`config.mk`:
```
export PLATFORM = ihp-sg13g2
export DESIGN_NAME = mult_err_monitor_flat
export DESIGN_NICKNAME = d
export VERILOG_FILES = /design/src/rtl/mult_err_monitor_pkg.sv /design/src/rtl/mult_err_monitor_if.sv /design/src/rtl/mult_err_monitor_ed_calc.sv /design/src/rtl/mult_err_monitor.sv /design/src/flat_wrapper.sv
export SDC_FILE = /design/constraint.sdc
export NUM_CORES = 1
export LEC_CHECK = 0
export BUFFER_PORTS_ARGS = -buffer_cell sg13g2_buf_2
export CAP_MARGIN = 15
export CELL_PAD_IN_SITES_DETAIL_PLACEMENT = 1
export CELL_PAD_IN_SITES_GLOBAL_PLACEMENT = 1
export CORE_MARGIN = 17
export CORE_UTILIZATION = 50
export DETAILED_ROUTE_END_ITERATION = 10
export GPL_ROUTABILITY_DRIVEN = 0
export HOLD_SLACK_MARGIN = 0.05
export PLACE_DENSITY_LB_ADDON = 0.1
export SETUP_SLACK_MARGIN = 0.15
export SYNTH_ARGS = -nofsm -noshare
export SYNTH_HDL_FRONTEND = slang
export SYNTH_SLANG_ARGS = --single-unit
```
`constraint.sdc`:
```
create_clock -name clk -period 8.6 [get_ports clk]
set_clock_uncertainty 0.1 [all_clocks]
set_input_delay 0 -clock clk [delete_from_list [all_inputs] [get_ports clk]]
set_output_delay 0 -clock clk [all_outputs]
set_load 0.01 [all_outputs]
```
`src/rtl/mult_err_monitor_pkg.sv`:
```
// Purpose: shared types and constants for the multiplier error monitor.
// Latency: n/a (declarations only).
// Backpressure: n/a.
// Contents: FSM state enum, default counter/accumulator widths, ED width.
package mult_eval_pkg;

  localparam int CNT_W_DEF = 16;  // window length and sample/error counter width
  localparam int SUM_W_DEF = 32;  // error-distance accumulator width
  localparam int ED_W      = 16;  // width of exact product and |A*B - R|

  typedef enum logic [1:0] {
    ST_IDLE  = 2'd0,
    ST_RUN   = 2'd1,
    ST_DRAIN = 2'd2,
    ST_DONE  = 2'd3
  } state_e;

endpackage

```
`src/rtl/mult_err_monitor_if.sv`:
```
// Purpose: bundles the control, sample and result signals of the monitor.
// Latency: n/a (wiring only).
// Backpressure: in_ready from the monitor gates acceptance of in_valid samples.
// Ports: master drives start/win_len/in_valid/A/B/R; slave drives in_ready,
//        busy, done and the four result counters.
interface mult_err_monitor_if #(
  parameter int CNT_W = 16,
  parameter int SUM_W = 32
);
  logic             start;
  logic [CNT_W-1:0] win_len;
  logic             in_valid;
  logic             in_ready;
  logic [7:0]       A;
  logic [7:0]       B;
  logic [15:0]      R;
  logic             busy;
  logic             done;
  logic [CNT_W-1:0] err_cnt;
  logic [SUM_W-1:0] sum_ed;
  logic [15:0]      max_ed;
  logic [CNT_W-1:0] smp_cnt;

  modport master (
    output start, win_len, in_valid, A, B, R,
    input  in_ready, busy, done, err_cnt, sum_ed, max_ed, smp_cnt
  );

  modport slave (
    input  start, win_len, in_valid, A, B, R,
    output in_ready, busy, done, err_cnt, sum_ed, max_ed, smp_cnt
  );
endinterface

```
`src/rtl/mult_err_monitor_ed_calc.sv`:
```
// Purpose: exact 8x8 product and unsigned error distance |A*B - R|.
// Latency: combinational.
// Backpressure: none.
// Ports: a, b operands; r approximate product; prod exact product; ed distance.
module ed_calc
  import mult_eval_pkg::*;
(
  input  logic [7:0]      a,
  input  logic [7:0]      b,
  input  logic [15:0]     r,
  output logic [ED_W-1:0] prod,
  output logic [ED_W-1:0] ed
);

  always_comb begin
    prod = {8'd0, a} * {8'd0, b};
    // Subtract the smaller from the larger so the distance never wraps.
    ed   = (prod >= r) ? (prod - r) : (r - prod);
  end

endmodule

```
`src/rtl/mult_err_monitor.sv`:
```
// Purpose: measures error statistics of an approximate 8x8 multiplier over a window.
// Latency: results final and done pulsed 3 cycles after the last accepted sample.
// Backpressure: in_ready high only while the window is open (RUN); no internal stalls.
// Ports: clk, rst_n (async, active-low); bus = mult_err_monitor_if.slave carrying
//        start/win_len, the A/B/R sample handshake, busy/done and the results.
module mult_err_monitor
  import mult_eval_pkg::*;
#(
  parameter int CNT_W = CNT_W_DEF,
  parameter int SUM_W = SUM_W_DEF
) (
  input logic               clk,
  input logic               rst_n,
  mult_err_monitor_if.slave bus
);

  state_e           state_q, state_d;
  logic [CNT_W-1:0] win_len_q, win_len_d;
  logic [CNT_W-1:0] smp_cnt_q, smp_cnt_d;
  logic [CNT_W-1:0] err_cnt_q, err_cnt_d;
  logic [SUM_W-1:0] sum_ed_q, sum_ed_d;
  logic [ED_W-1:0]  max_ed_q, max_ed_d;
  logic             drain_cnt_q, drain_cnt_d;

  // Stage 1: captured sample. Stage 2: error distance and error flag.
  logic             s1_vld_q, s1_vld_d;
  logic [7:0]       s1_a_q, s1_a_d, s1_b_q, s1_b_d;
  logic [15:0]      s1_r_q, s1_r_d;
  logic             s2_vld_q, s2_vld_d;
  logic [ED_W-1:0]  s2_ed_q, s2_ed_d;
  logic             s2_err_q, s2_err_d;

  logic [ED_W-1:0]  calc_prod, calc_ed;
  logic             accept;
  logic [CNT_W-1:0] smp_inc;
  logic [SUM_W:0]   sum_ext;

  ed_calc u_ed_calc (
    .a    (s1_a_q),
    .b    (s1_b_q),
    .r    (s1_r_q),
    .prod (calc_prod),
    .ed   (calc_ed)
  );

  always_comb begin
    state_d     = state_q;
    win_len_d   = win_len_q;
    smp_cnt_d   = smp_cnt_q;
    err_cnt_d   = err_cnt_q;
    sum_ed_d    = sum_ed_q;
    max_ed_d    = max_ed_q;
    drain_cnt_d = drain_cnt_q;
    s1_a_d      = s1_a_q;
    s1_b_d      = s1_b_q;
    s1_r_d      = s1_r_q;
    s2_ed_d     = s2_ed_q;
    s2_err_d    = s2_err_q;

    accept  = bus.in_valid && (state_q == ST_RUN);
    smp_inc = smp_cnt_q + CNT_W'(1);
    sum_ext = {1'b0, sum_ed_q} + (SUM_W+1)'(s2_ed_q);

    // Stage 1
    s1_vld_d = accept;
    if (accept) begin
      s1_a_d = bus.A;
      s1_b_d = bus.B;
      s1_r_d = bus.R;
    end

    // Stage 2
    s2_vld_d = s1_vld_q;
    if (s1_vld_q) begin
      s2_ed_d  = calc_ed;
      s2_err_d = (calc_prod != s1_r_q);
    end

    // Stage 3: bubbles (s2_vld_q == 0) leave the accumulators untouched.
    if (s2_vld_q) begin
      sum_ed_d = sum_ext[SUM_W] ? {SUM_W{1'b1}} : sum_ext[SUM_W-1:0];
      if (s2_err_q) err_cnt_d = err_cnt_q + CNT_W'(1);
      if (s2_ed_q > max_ed_q) max_ed_d = s2_ed_q;
    end

    case (state_q)
      ST_IDLE, ST_DONE: begin
        state_d = ST_IDLE;
        if (bus.start) begin
          win_len_d   = bus.win_len;
          smp_cnt_d   = '0;
          err_cnt_d   = '0;
          sum_ed_d    = '0;
          max_ed_d    = '0;
          drain_cnt_d = 1'b0;
          // An empty window has nothing to collect and goes straight to drain.
          state_d     = (bus.win_len == '0) ? ST_DRAIN : ST_RUN;
        end
      end
      ST_RUN: begin
        if (accept) begin
          smp_cnt_d = smp_inc;
          if (smp_inc == win_len_q) begin
            state_d     = ST_DRAIN;
            drain_cnt_d = 1'b0;
          end
        end
      end
      ST_DRAIN: begin
        // Two cycles: lets the last sample cross stages 2 and 3.
        drain_cnt_d = 1'b1;
        if (drain_cnt_q) state_d = ST_DONE;
      end
      default: state_d = ST_IDLE;
    endcase
  end

  always_ff @(posedge clk or negedge rst_n) begin
    if (!rst_n) begin
      state_q     <= ST_IDLE;
      win_len_q   <= '0;
      smp_cnt_q   <= '0;
      err_cnt_q   <= '0;
      sum_ed_q    <= '0;
      max_ed_q    <= '0;
      drain_cnt_q <= 1'b0;
      s1_vld_q    <= 1'b0;
      s1_a_q      <= '0;
      s1_b_q      <= '0;
      s1_r_q      <= '0;
      s2_vld_q    <= 1'b0;
      s2_ed_q     <= '0;
      s2_err_q    <= 1'b0;
    end else begin
      state_q     <= state_d;
      win_len_q   <= win_len_d;
      smp_cnt_q   <= smp_cnt_d;
      err_cnt_q   <= err_cnt_d;
      sum_ed_q    <= sum_ed_d;
      max_ed_q    <= max_ed_d;
      drain_cnt_q <= drain_cnt_d;
      s1_vld_q    <= s1_vld_d;
      s1_a_q      <= s1_a_d;
      s1_b_q      <= s1_b_d;
      s1_r_q      <= s1_r_d;
      s2_vld_q    <= s2_vld_d;
      s2_ed_q     <= s2_ed_d;
      s2_err_q    <= s2_err_d;
    end
  end

  assign bus.in_ready = (state_q == ST_RUN);
  assign bus.busy     = (state_q == ST_RUN) || (state_q == ST_DRAIN);
  assign bus.done     = (state_q == ST_DONE);
  assign bus.err_cnt  = err_cnt_q;
  assign bus.sum_ed   = sum_ed_q;
  assign bus.max_ed   = max_ed_q;
  assign bus.smp_cnt  = smp_cnt_q;

endmodule

```
`src/flat_wrapper.sv`:
```
// flat-port wrapper written by rule: the top's interface ports become plain ports
module mult_err_monitor_flat import mult_eval_pkg::*;
#(
  parameter int CNT_W = CNT_W_DEF,
  parameter int SUM_W = SUM_W_DEF
)
  (clk, rst_n, bus_start, bus_win_len, bus_in_valid, bus_A, bus_B, bus_R, bus_in_ready, bus_busy, bus_done, bus_err_cnt, bus_sum_ed, bus_max_ed, bus_smp_cnt);
  mult_err_monitor_if #(.CNT_W(CNT_W), .SUM_W(SUM_W)) bus_i ();
  input logic clk;
  input logic rst_n;
  input wire logic [$bits(bus_i.start)-1:0] bus_start;
  input wire logic [$bits(bus_i.win_len)-1:0] bus_win_len;
  input wire logic [$bits(bus_i.in_valid)-1:0] bus_in_valid;
  input wire logic [$bits(bus_i.A)-1:0] bus_A;
  input wire logic [$bits(bus_i.B)-1:0] bus_B;
  input wire logic [$bits(bus_i.R)-1:0] bus_R;
  output wire logic [$bits(bus_i.in_ready)-1:0] bus_in_ready;
  output wire logic [$bits(bus_i.busy)-1:0] bus_busy;
  output wire logic [$bits(bus_i.done)-1:0] bus_done;
  output wire logic [$bits(bus_i.err_cnt)-1:0] bus_err_cnt;
  output wire logic [$bits(bus_i.sum_ed)-1:0] bus_sum_ed;
  output wire logic [$bits(bus_i.max_ed)-1:0] bus_max_ed;
  output wire logic [$bits(bus_i.smp_cnt)-1:0] bus_smp_cnt;
  assign bus_i.start = bus_start;
  assign bus_i.win_len = bus_win_len;
  assign bus_i.in_valid = bus_in_valid;
  assign bus_i.A = bus_A;
  assign bus_i.B = bus_B;
  assign bus_i.R = bus_R;
  assign bus_in_ready = bus_i.in_ready;
  assign bus_busy = bus_i.busy;
  assign bus_done = bus_i.done;
  assign bus_err_cnt = bus_i.err_cnt;
  assign bus_sum_ed = bus_i.sum_ed;
  assign bus_max_ed = bus_i.max_ed;
  assign bus_smp_cnt = bus_i.smp_cnt;
  mult_err_monitor #(.CNT_W(CNT_W), .SUM_W(SUM_W)) u_core (.clk(clk), .rst_n(rst_n), .bus(bus_i));
endmodule
```
==> metrics.txt, run 1 <==
Max Slew Vio Count=0; Setup Buffers After CTS=0; DPL Wire Length=35.2 mm; top cells by area, synth=dfrbpq_1 (34%), xnor2_1 (8.3%), o21ai_1 (6.3%); status=finished, violations left; Max-Cap Viols=0; Total GRT Usage=10.7%; Overflow after GRT=0; Worst Hold End=u_core.s1_b_q[7]; worst-margin pin slew=0.394 ns; Synth Instances=1564; failing checks=fanout limit; Layout area overhead=12.1%; Worst Hold Depth=4; dpl cell area=22000 um2; final WL=47.4 mm; R2R Setup Slk=3.89 ns; Ports=135; Worst R2R Path Depth=27; synth warn=1; setup TNS=0 ns; initial core utilization=51.2%; Port Buffers=134; r2r endpoint=u_core.s2_ed_q[2]; Final Cell Area=24400 um2; Synth area leader=dfrbpq_1; vias in the first global route=11500; CP Launch Type=flip-flop; HP Start=bus_B[7]; commonest non-fill, non-tap cell in the layout=nand2_1; Crit path max-delay family=compound AO/OA/AOI/OAI gates; clk slew on worst S/H paths=0.03 ns; Buf/Inv on CP=4; CP max stage delay=0.32 ns; RSZ-0062 raised after global routing=false; n_taps=0; mean post-synth cell area=13.9 um2; Worst-Skew Late Latency=0.38 ns; slowest stage cell, crit path=a221oi_1; fmax=212 MHz; Worst Hold Class=primary input to flip-flop; critical path class=flip-flop to flip-flop; DR WL/cell=27.4 um; endpoints failing setup=0; tightest hold margin=0.0790 ns; largest net degree at the start of global routing=17; Site Rows=54; first-pass GRT wire length=76.2 mm; worst-path maximum fanout=8; via/cell ratio=6.31; post-synth net total=1616; Ant. Diodes=0; synthesis-stage register bit count=150; post-synthesis sequential area ratio=33.8%; most frequent cells in the layout=nand2_1 (160), o21ai_1 (152), dfrbpq_1 (150); fraction of final layout cells sized beyond drive strength 1=11.9%; Final #Nets=1774; final hold violations=0; initial antenna violation count=0; number of H-tree levels=5; max-slew headroom at the worst pin=84.3%; critical register-to-register path startpoint=u_core.s1_a_q[1]; CP arrival=4.86 ns; Synth top area share=33.8%; clock buffer depth=3; endpoint class of the critical path=flip-flop; Req. time, crit path=8.75 ns; detailed-route DRC error count=0; post-synth design cell area=21800 um2; Num CTS Buffers=49; Distinct cells, synth=36; height of the die=243 um; DRT Pass-1 Iters=5; max-fanout violation count=1; Core Box Area=42500 um2; antenna-violating nets left=0; ratio of final minimum period to clock period=54.8%; Initial DRC Count=611; die area=58900 um2; Root Driver=buf_8; routed vias=10900; DIE WIDTH=243 um; Clock Sinks=150; crit path time final=4.71 ns; CTS tree=built; Fillers=2918
[stage by stage]
stage          util [%]  std cells  worst slack (ns)
6_report           57.4       1730              3.89
5_1_grt            57.4       1730              3.45
2_1_floorplan         -       1564              4.99
3_3_place_gp       51.7       1619              4.15
4_1_cts            57.4       1730              3.91
3_5_place_dp       51.7       1619              3.91
[worst max-delay path by stage]
| stage | start | endpoint | cells after the start |
|---|---|---|---|
| 5_1_grt | u_core.s1_b_q[2] | u_core.s2_ed_q[4] | 26 |
| 4_1_cts | u_core.s1_b_q[2] | u_core.s2_ed_q[4] | 26 |
| 3_3_place_gp | u_core.s1_a_q[1] | u_core.s2_ed_q[2] | 27 |
| 6_report | u_core.s1_a_q[1] | u_core.s2_ed_q[2] | 27 |
| 3_5_place_dp | u_core.s1_b_q[2] | u_core.s2_ed_q[4] | 26 |
| 2_1_floorplan | u_core.s1_b_q[4] | u_core.s2_ed_q[13] | 27 |
[final cells by class]
cell class	instances	area [um2]	area share [%]
multi-input combinational	1175	12400	50.8
timing repair buffer	275	2710	11.1
clock inverter	10	54.4	0.223
sequential	150	7350	30.1
clock buffer	49	1500	6.16
inverter	71	386	1.58
[cell usage after synthesis, drive strengths merged]
| cell type | instances |
|---|---|
| buf | 168 |
| nand2 | 166 |
| o21ai | 152 |
| dfrbpq | 150 |
| nor2 | 124 |
| xnor2 | 124 |
| a21oi | 103 |
| mux2 | 75 |
| inv | 71 |
| nand2b | 55 |
| xor2 | 53 |
| nand3 | 50 |
| and2 | 49 |
| a221oi | 37 |
| a21o | 33 |
| nor3 | 31 |
| nor2b | 23 |
| nand4 | 21 |
| a22oi | 19 |
| and3 | 15 |
| nor4 | 15 |
| or2 | 14 |
| nand3b | 7 |
| or3 | 6 |
| and4 | 3 |
[flip-flops by register name, summed over array words and instances, names as in the netlist]
name / count
u_core.bus.sum_ed: 32
u_core.bus.err_cnt: 16
u_core.bus.max_ed: 16
u_core.bus.smp_cnt: 16
u_core.s1_r_q: 16
u_core.s2_ed_q: 16
u_core.win_len_q: 16
u_core.s1_a_q: 8
u_core.s1_b_q: 8
u_core.state_q: 2
u_core.drain_cnt_q: 1
u_core.s1_vld_q: 1
u_core.s2_err_q: 1
u_core.s2_vld_q: 1
[repair_timing]
action / in CTS / in global routing
resized for setup: 0 / 0
hold buffers: 52 / 0
endpoints found under the setup margin: 0 / 0
hold endpoints to repair: 81 / 0
[logic make-up after synthesis]
kind of cell | Yosys count | share of synthesized area [%]
muxes | 75 | 6.30
AOI/OAI and AO/OA | 344 | 16.1
DFF | 150 | 33.8
and+or+nand+nor | 579 | 22.8
buffers and inverters | 239 | 9.27
xor gates and xnor gates | 177 | 11.8
[per-layer routing]
layer   vias up  wire, um  GRT usage, %
Metal1     5674         -             -
Metal2     5083     26300          27.4
Metal3      163     20100          16.6
Metal4        0       947             0
Metal5        -         0             0
[worst register-to-register path, delay by kind of cell (launching register included)]
family / cells / stage delay [ns]
xor+xnor: 2 / 0.27
mux: 2 / 0.35
buf+inv: 4 / 0.80
compound gates: 11 / 1.65
simple gates: 8 / 1.23
flops: 1 / 0.18
Power of run 1 is left out: the tool's default activity adds up to more than one toggle a clock period on the data nets, which glitch-free logic cannot reach.
==> run 2, diff against run 1 <==
CORE_UTILIZATION = 48   (was 50)
clock period = 4.35 ns   (was 8.6 ns; I/O delays follow)
==> metrics.txt, run 2 (same netlist as run 1, synthesis figures left out) <==
Worst-Skew Late Latency=0.37 ns; Req. time, crit path=4.48 ns; Max-Cap Viols=0; R2R Setup Slk=0.42 ns; endpoints failing setup=0; ratio of final minimum period to clock period=90.4%; Site Rows=55; initial core utilization=49.2%; Non-Filler Instances=1790; crit path time final=3.93 ns; critical path class=flip-flop to flip-flop; vias in the first global route=11400; Clock Sinks=150; slowest stage cell, crit path=dfrbpq_2; DPL Wire Length=35.6 mm; Worst Hold Class=primary input to flip-flop; Worst Hold End=u_core.bus.sum_ed[22]; Final #Nets=1834; routed vias=11100; CP Launch Type=flip-flop; first-pass GRT wire length=75.7 mm; DRT Pass-1 Iters=4; final hold violations=0; Max Slew Vio Count=0; max-fanout violation count=1; height of the die=247 um; RSZ-0062 raised after global routing=true; final WL=48.1 mm; Worst R2R Path Depth=27; Port Buffers=134; most frequent cells in the layout=buf_2 (166), nand2_1 (155), o21ai_1 (152); Ant. Diodes=0; Total GRT Usage=10.2%; dpl cells=1623; antenna-violating nets left=0; worst-path maximum fanout=8; largest net degree at the start of global routing=17; clk slew on worst S/H paths=0.03 ns; commonest non-fill, non-tap cell in the layout=buf_2; Ports=135; worst-margin pin slew=0.425 ns; critical register-to-register path startpoint=u_core.s1_b_q[3]; max FFs per register=32; Overflow after GRT=0; fmax=254 MHz; initial antenna violation count=0; Layout area overhead=14.9%; max-slew headroom at the worst pin=83.1%; detailed-route DRC error count=0; Initial DRC Count=624; Root Driver=buf_8; DR WL/cell=26.9 um; via/cell ratio=6.20; Fillers=3061; failing checks=fanout limit; number of H-tree levels=5; die area=61000 um2; n_taps=0; endpoint class of the critical path=flip-flop; status=finished, violations left; r2r endpoint=u_core.s2_ed_q[14]; CP arrival=4.06 ns; CTS tree=built; Num CTS Buffers=49; HP Start=bus_start; CP max stage delay=0.25 ns; fraction of final layout cells sized beyond drive strength 1=14.4%; Core Box Area=44200 um2; Worst Hold Depth=3; DIE WIDTH=247 um; clock buffer depth=3
-- run 2: cell types whose count changed in the layout (fill, tap and decap cells not counted), moves of 3 or more --
cell	delta
a21oi_1	-3
a21oi_2	+3
buf_1	+21
buf_2	+32
buf_4	+3
dfrbpq_1	-5
dfrbpq_2	+5
dlygate4sd3_1	+3
nand2_1	-5
nand2_2	+5
-- run 2: area by class of cell --
| cell class | count | area, um2 | share of cell area, % |
|---|---|---|---|
| clock buffer | 49 | 1500 | 6.01 |
| clock inverter | 10 | 54.4 | 0.218 |
| inverter | 71 | 386 | 1.55 |
| multi-input combinational | 1175 | 12400 | 49.7 |
| sequential | 150 | 7360 | 29.4 |
| timing repair buffer | 335 | 3270 | 13.1 |
-- run 2: repair_timing --
action | 4_1_cts | 5_1_grt
setup buffers | 13 | 40
setup endpoints to repair | 15 | 15
resized for setup | 2 | 30
endpoints found under the hold margin | 75 | 0
hold buffers | 55 | 0
pin swaps | 10 | 24
-- run 2: how the worst max path moves through the flow --
stage	start	to	slack (ns)	depth (start not counted)
CTS	u_core.s1_a_q[1]	u_core.s2_ed_q[14]	0.18	25
detailed placement	u_core.s1_b_q[3]	u_core.s2_ed_q[4]	-0.02	25
global route	u_core.s1_a_q[2]	u_core.s2_ed_q[13]	0.09	28
finish	u_core.s1_b_q[3]	u_core.s2_ed_q[14]	0.42	27
global placement	u_core.s1_b_q[3]	u_core.s2_ed_q[2]	0.10	25
floorplan	u_core.s1_b_q[4]	u_core.s2_ed_q[13]	0.74	27
-- run 2: worst max-delay path, delay by kind of cell, from the launching register on --
| kind | cells | cell delay (ns) |
|---|---|---|
| flip-flops | 1 | 0.25 |
| buffers and inverters | 4 | 0.50 |
| AND/OR/NAND/NOR | 9 | 0.95 |
| AO/OA/AOI/OAI | 11 | 1.49 |
| XOR/XNOR | 3 | 0.51 |
-- run 2: through the flow --
step / instance area (um2) / setup slack (ns) / TNS, ns / hold slack, ns / utilization [%]
finish: 25000 / 0.417 / 0 / 0.0840 / 56.6
floorplan: 21800 / 0.742 / 0 / -0.00443 / -
detailed placement: 22000 / -0.0200 / -0.0873 / 0.0760 / 49.8
global route: 25000 / 0.0901 / 0 / 0.0681 / 56.6
global placement: 22000 / 0.105 / 0 / 0.0691 / 49.8
CTS: 24600 / 0.183 / 0 / 0.0518 / 55.7
-- run 2: metal layers --
metal / vias up / wire [um] / global-route usage, %
Metal1: 5774 / - / -
Metal5: - / 0 / 0
Metal2: 5161 / 27100 / 26.5
Metal4: 0 / 905 / 0
Metal3: 158 / 20100 / 15.5
Power of run 2 is left out for the same reason.
==> run 3, diff against run 2 <==
CELL_PAD_IN_SITES_DETAIL_PLACEMENT = 0   (was 1)
RECOVER_POWER = 25   (was default)
clock period = 4.2 ns   (was 4.35 ns; I/O delays follow)
==> metrics.txt, run 3 (same netlist as run 1, synthesis figures left out) <==
largest net degree at the start of global routing=17; clk slew on worst S/H paths=0.03 ns; final hold violations=0; commonest non-fill, non-tap cell in the layout=buf_1; Worst Hold Class=primary input to flip-flop; initial core utilization=49.2%; Clock Sinks=150; status=finished, violations left; Final Cell Area=25500 um2; failing checks=fanout limit; DR WL Metal4=1.11 mm; CP arrival=4.02 ns; detailed-route DRC error count=0; height of the die=247 um; initial antenna violation count=0; antenna-violating nets left=0; Max Slew Vio Count=0; clock buffer depth=3; Max-Cap Viols=0; wire length on Metal2=24.0 mm; vias in the first global route=10800; CP Launch Type=flip-flop; Total GRT Usage=9.28%; Worst-Skew Late Latency=0.37 ns; max FFs per register=32; Final #Nets=1885; Ant. Diodes=0; CP max stage delay=0.23 ns; Layout area overhead=17.1%; number of H-tree levels=5; Ports=135; first-pass GRT wire length=68.8 mm; endpoints failing setup=0; most frequent cells in the layout=buf_1 (219), nand2_1 (155), o21ai_1 (152); Root Driver=buf_8; dpl cell area=22200 um2; critical path class=flip-flop to flip-flop; tightest hold margin=0.0816 ns; max-fanout violation count=1; n_taps=0; ratio of final minimum period to clock period=92.1%; max-slew headroom at the worst pin=84.8%; Port Buffers=134; crit path time final=3.87 ns; fraction of final layout cells sized beyond drive strength 1=11.4%; fmax=258 MHz; DR WL/cell=24.0 um; final WL=44.2 mm; worst-path maximum fanout=8; critical register-to-register path startpoint=u_core.s1_a_q[1]; Non-Filler Instances=1841; Site Rows=55; routed vias=11100; Metal3 WL post-DR=19.1 mm; endpoint class of the critical path=flip-flop; worst-margin pin slew=0.382 ns; CTS tree=built; Most common cell on crit path=o21ai_1; DPL Wire Length=33.1 mm; slowest stage cell, crit path=dfrbpq_2; DRT Pass-1 Iters=4; die area=61000 um2; Initial DRC Count=594; via/cell ratio=6.05; Num CTS Buffers=49; Overflow after GRT=0; DIE WIDTH=247 um; Fillers=2511; RSZ-0062 raised after global routing=true; HP Start=bus_R[11]; dpl cells=1640; CP startpoint=u_core.s1_a_q[1]; Req. time, crit path=4.35 ns; Core Box Area=44200 um2
[run 3: cell type report]
type / instances / area (um2) / area share, %
clock buffer: 49 / 1500 / 5.90
timing repair buffer: 386 / 3670 / 14.4
multi-input combinational: 1175 / 12500 / 49.0
inverter: 71 / 390 / 1.53
clock inverter: 10 / 54.4 / 0.214
sequential: 150 / 7360 / 28.9
[run 3: path summary, 6_finish.rpt]
path | slack, ns | to | cells past startpoint
worst max-delay path | 0.33 | u_core.s2_ed_q[2] | 28
worst min-delay path | 0.08 | u_core.s1_r_q[11] | 4
worst max register to register | 0.33 | u_core.s2_ed_q[2] | 28
worst min register to register | 0.20 | u_core.bus.sum_ed[19] | 2
max in group asynchronous | 2.79 | u_core.s2_err_q | 6
min in group asynchronous | 0.19 | u_core.win_len_q[8] | 2
[run 3: through the flow]
stage | setup WS (ns) | TNS [ns] | utilization, %
final | 0.330 | 0 | 57.6
after global routing | -0.0140 | -0.0321 | 57.6
after detailed placement | -0.0933 | -0.613 | 50.1
after floorplan | 0.592 | 0 | -
after global placement | 0.0436 | 0 | 50.1
after CTS | 0.146 | 0 | 56.3
[run 3: what timing repair did]
item | CTS | global route
hold buffers | 63 | 0
hold endpoints to repair | 93 | 0
pin swaps | 9 | 67
resized for setup | 2 | 62
setup buffers | 14 | 65
endpoints found under the setup margin | 15 | 16
[run 3: per-layer routing]
layer   up-vias  global-route usage [%]  share of wire (%)
Metal5        -                       0                  0
Metal4        0                       0                2.5
Metal3      202                    14.8                 43
Metal2     5037                    23.2                 54
Metal1     5891                       -                  -
[run 3: worst max-delay path: cells and delay by family, from the launching register on]
family,cells,cell delay (ns)
xor gates and xnor gates,3,0.52
AOI/OAI and AO/OA,13,1.40
buffers and inverters,5,0.56
and+or+nand+nor,4,0.51
DFF,1,0.23
muxes,3,0.43
Power of run 3 is left out for the same reason.
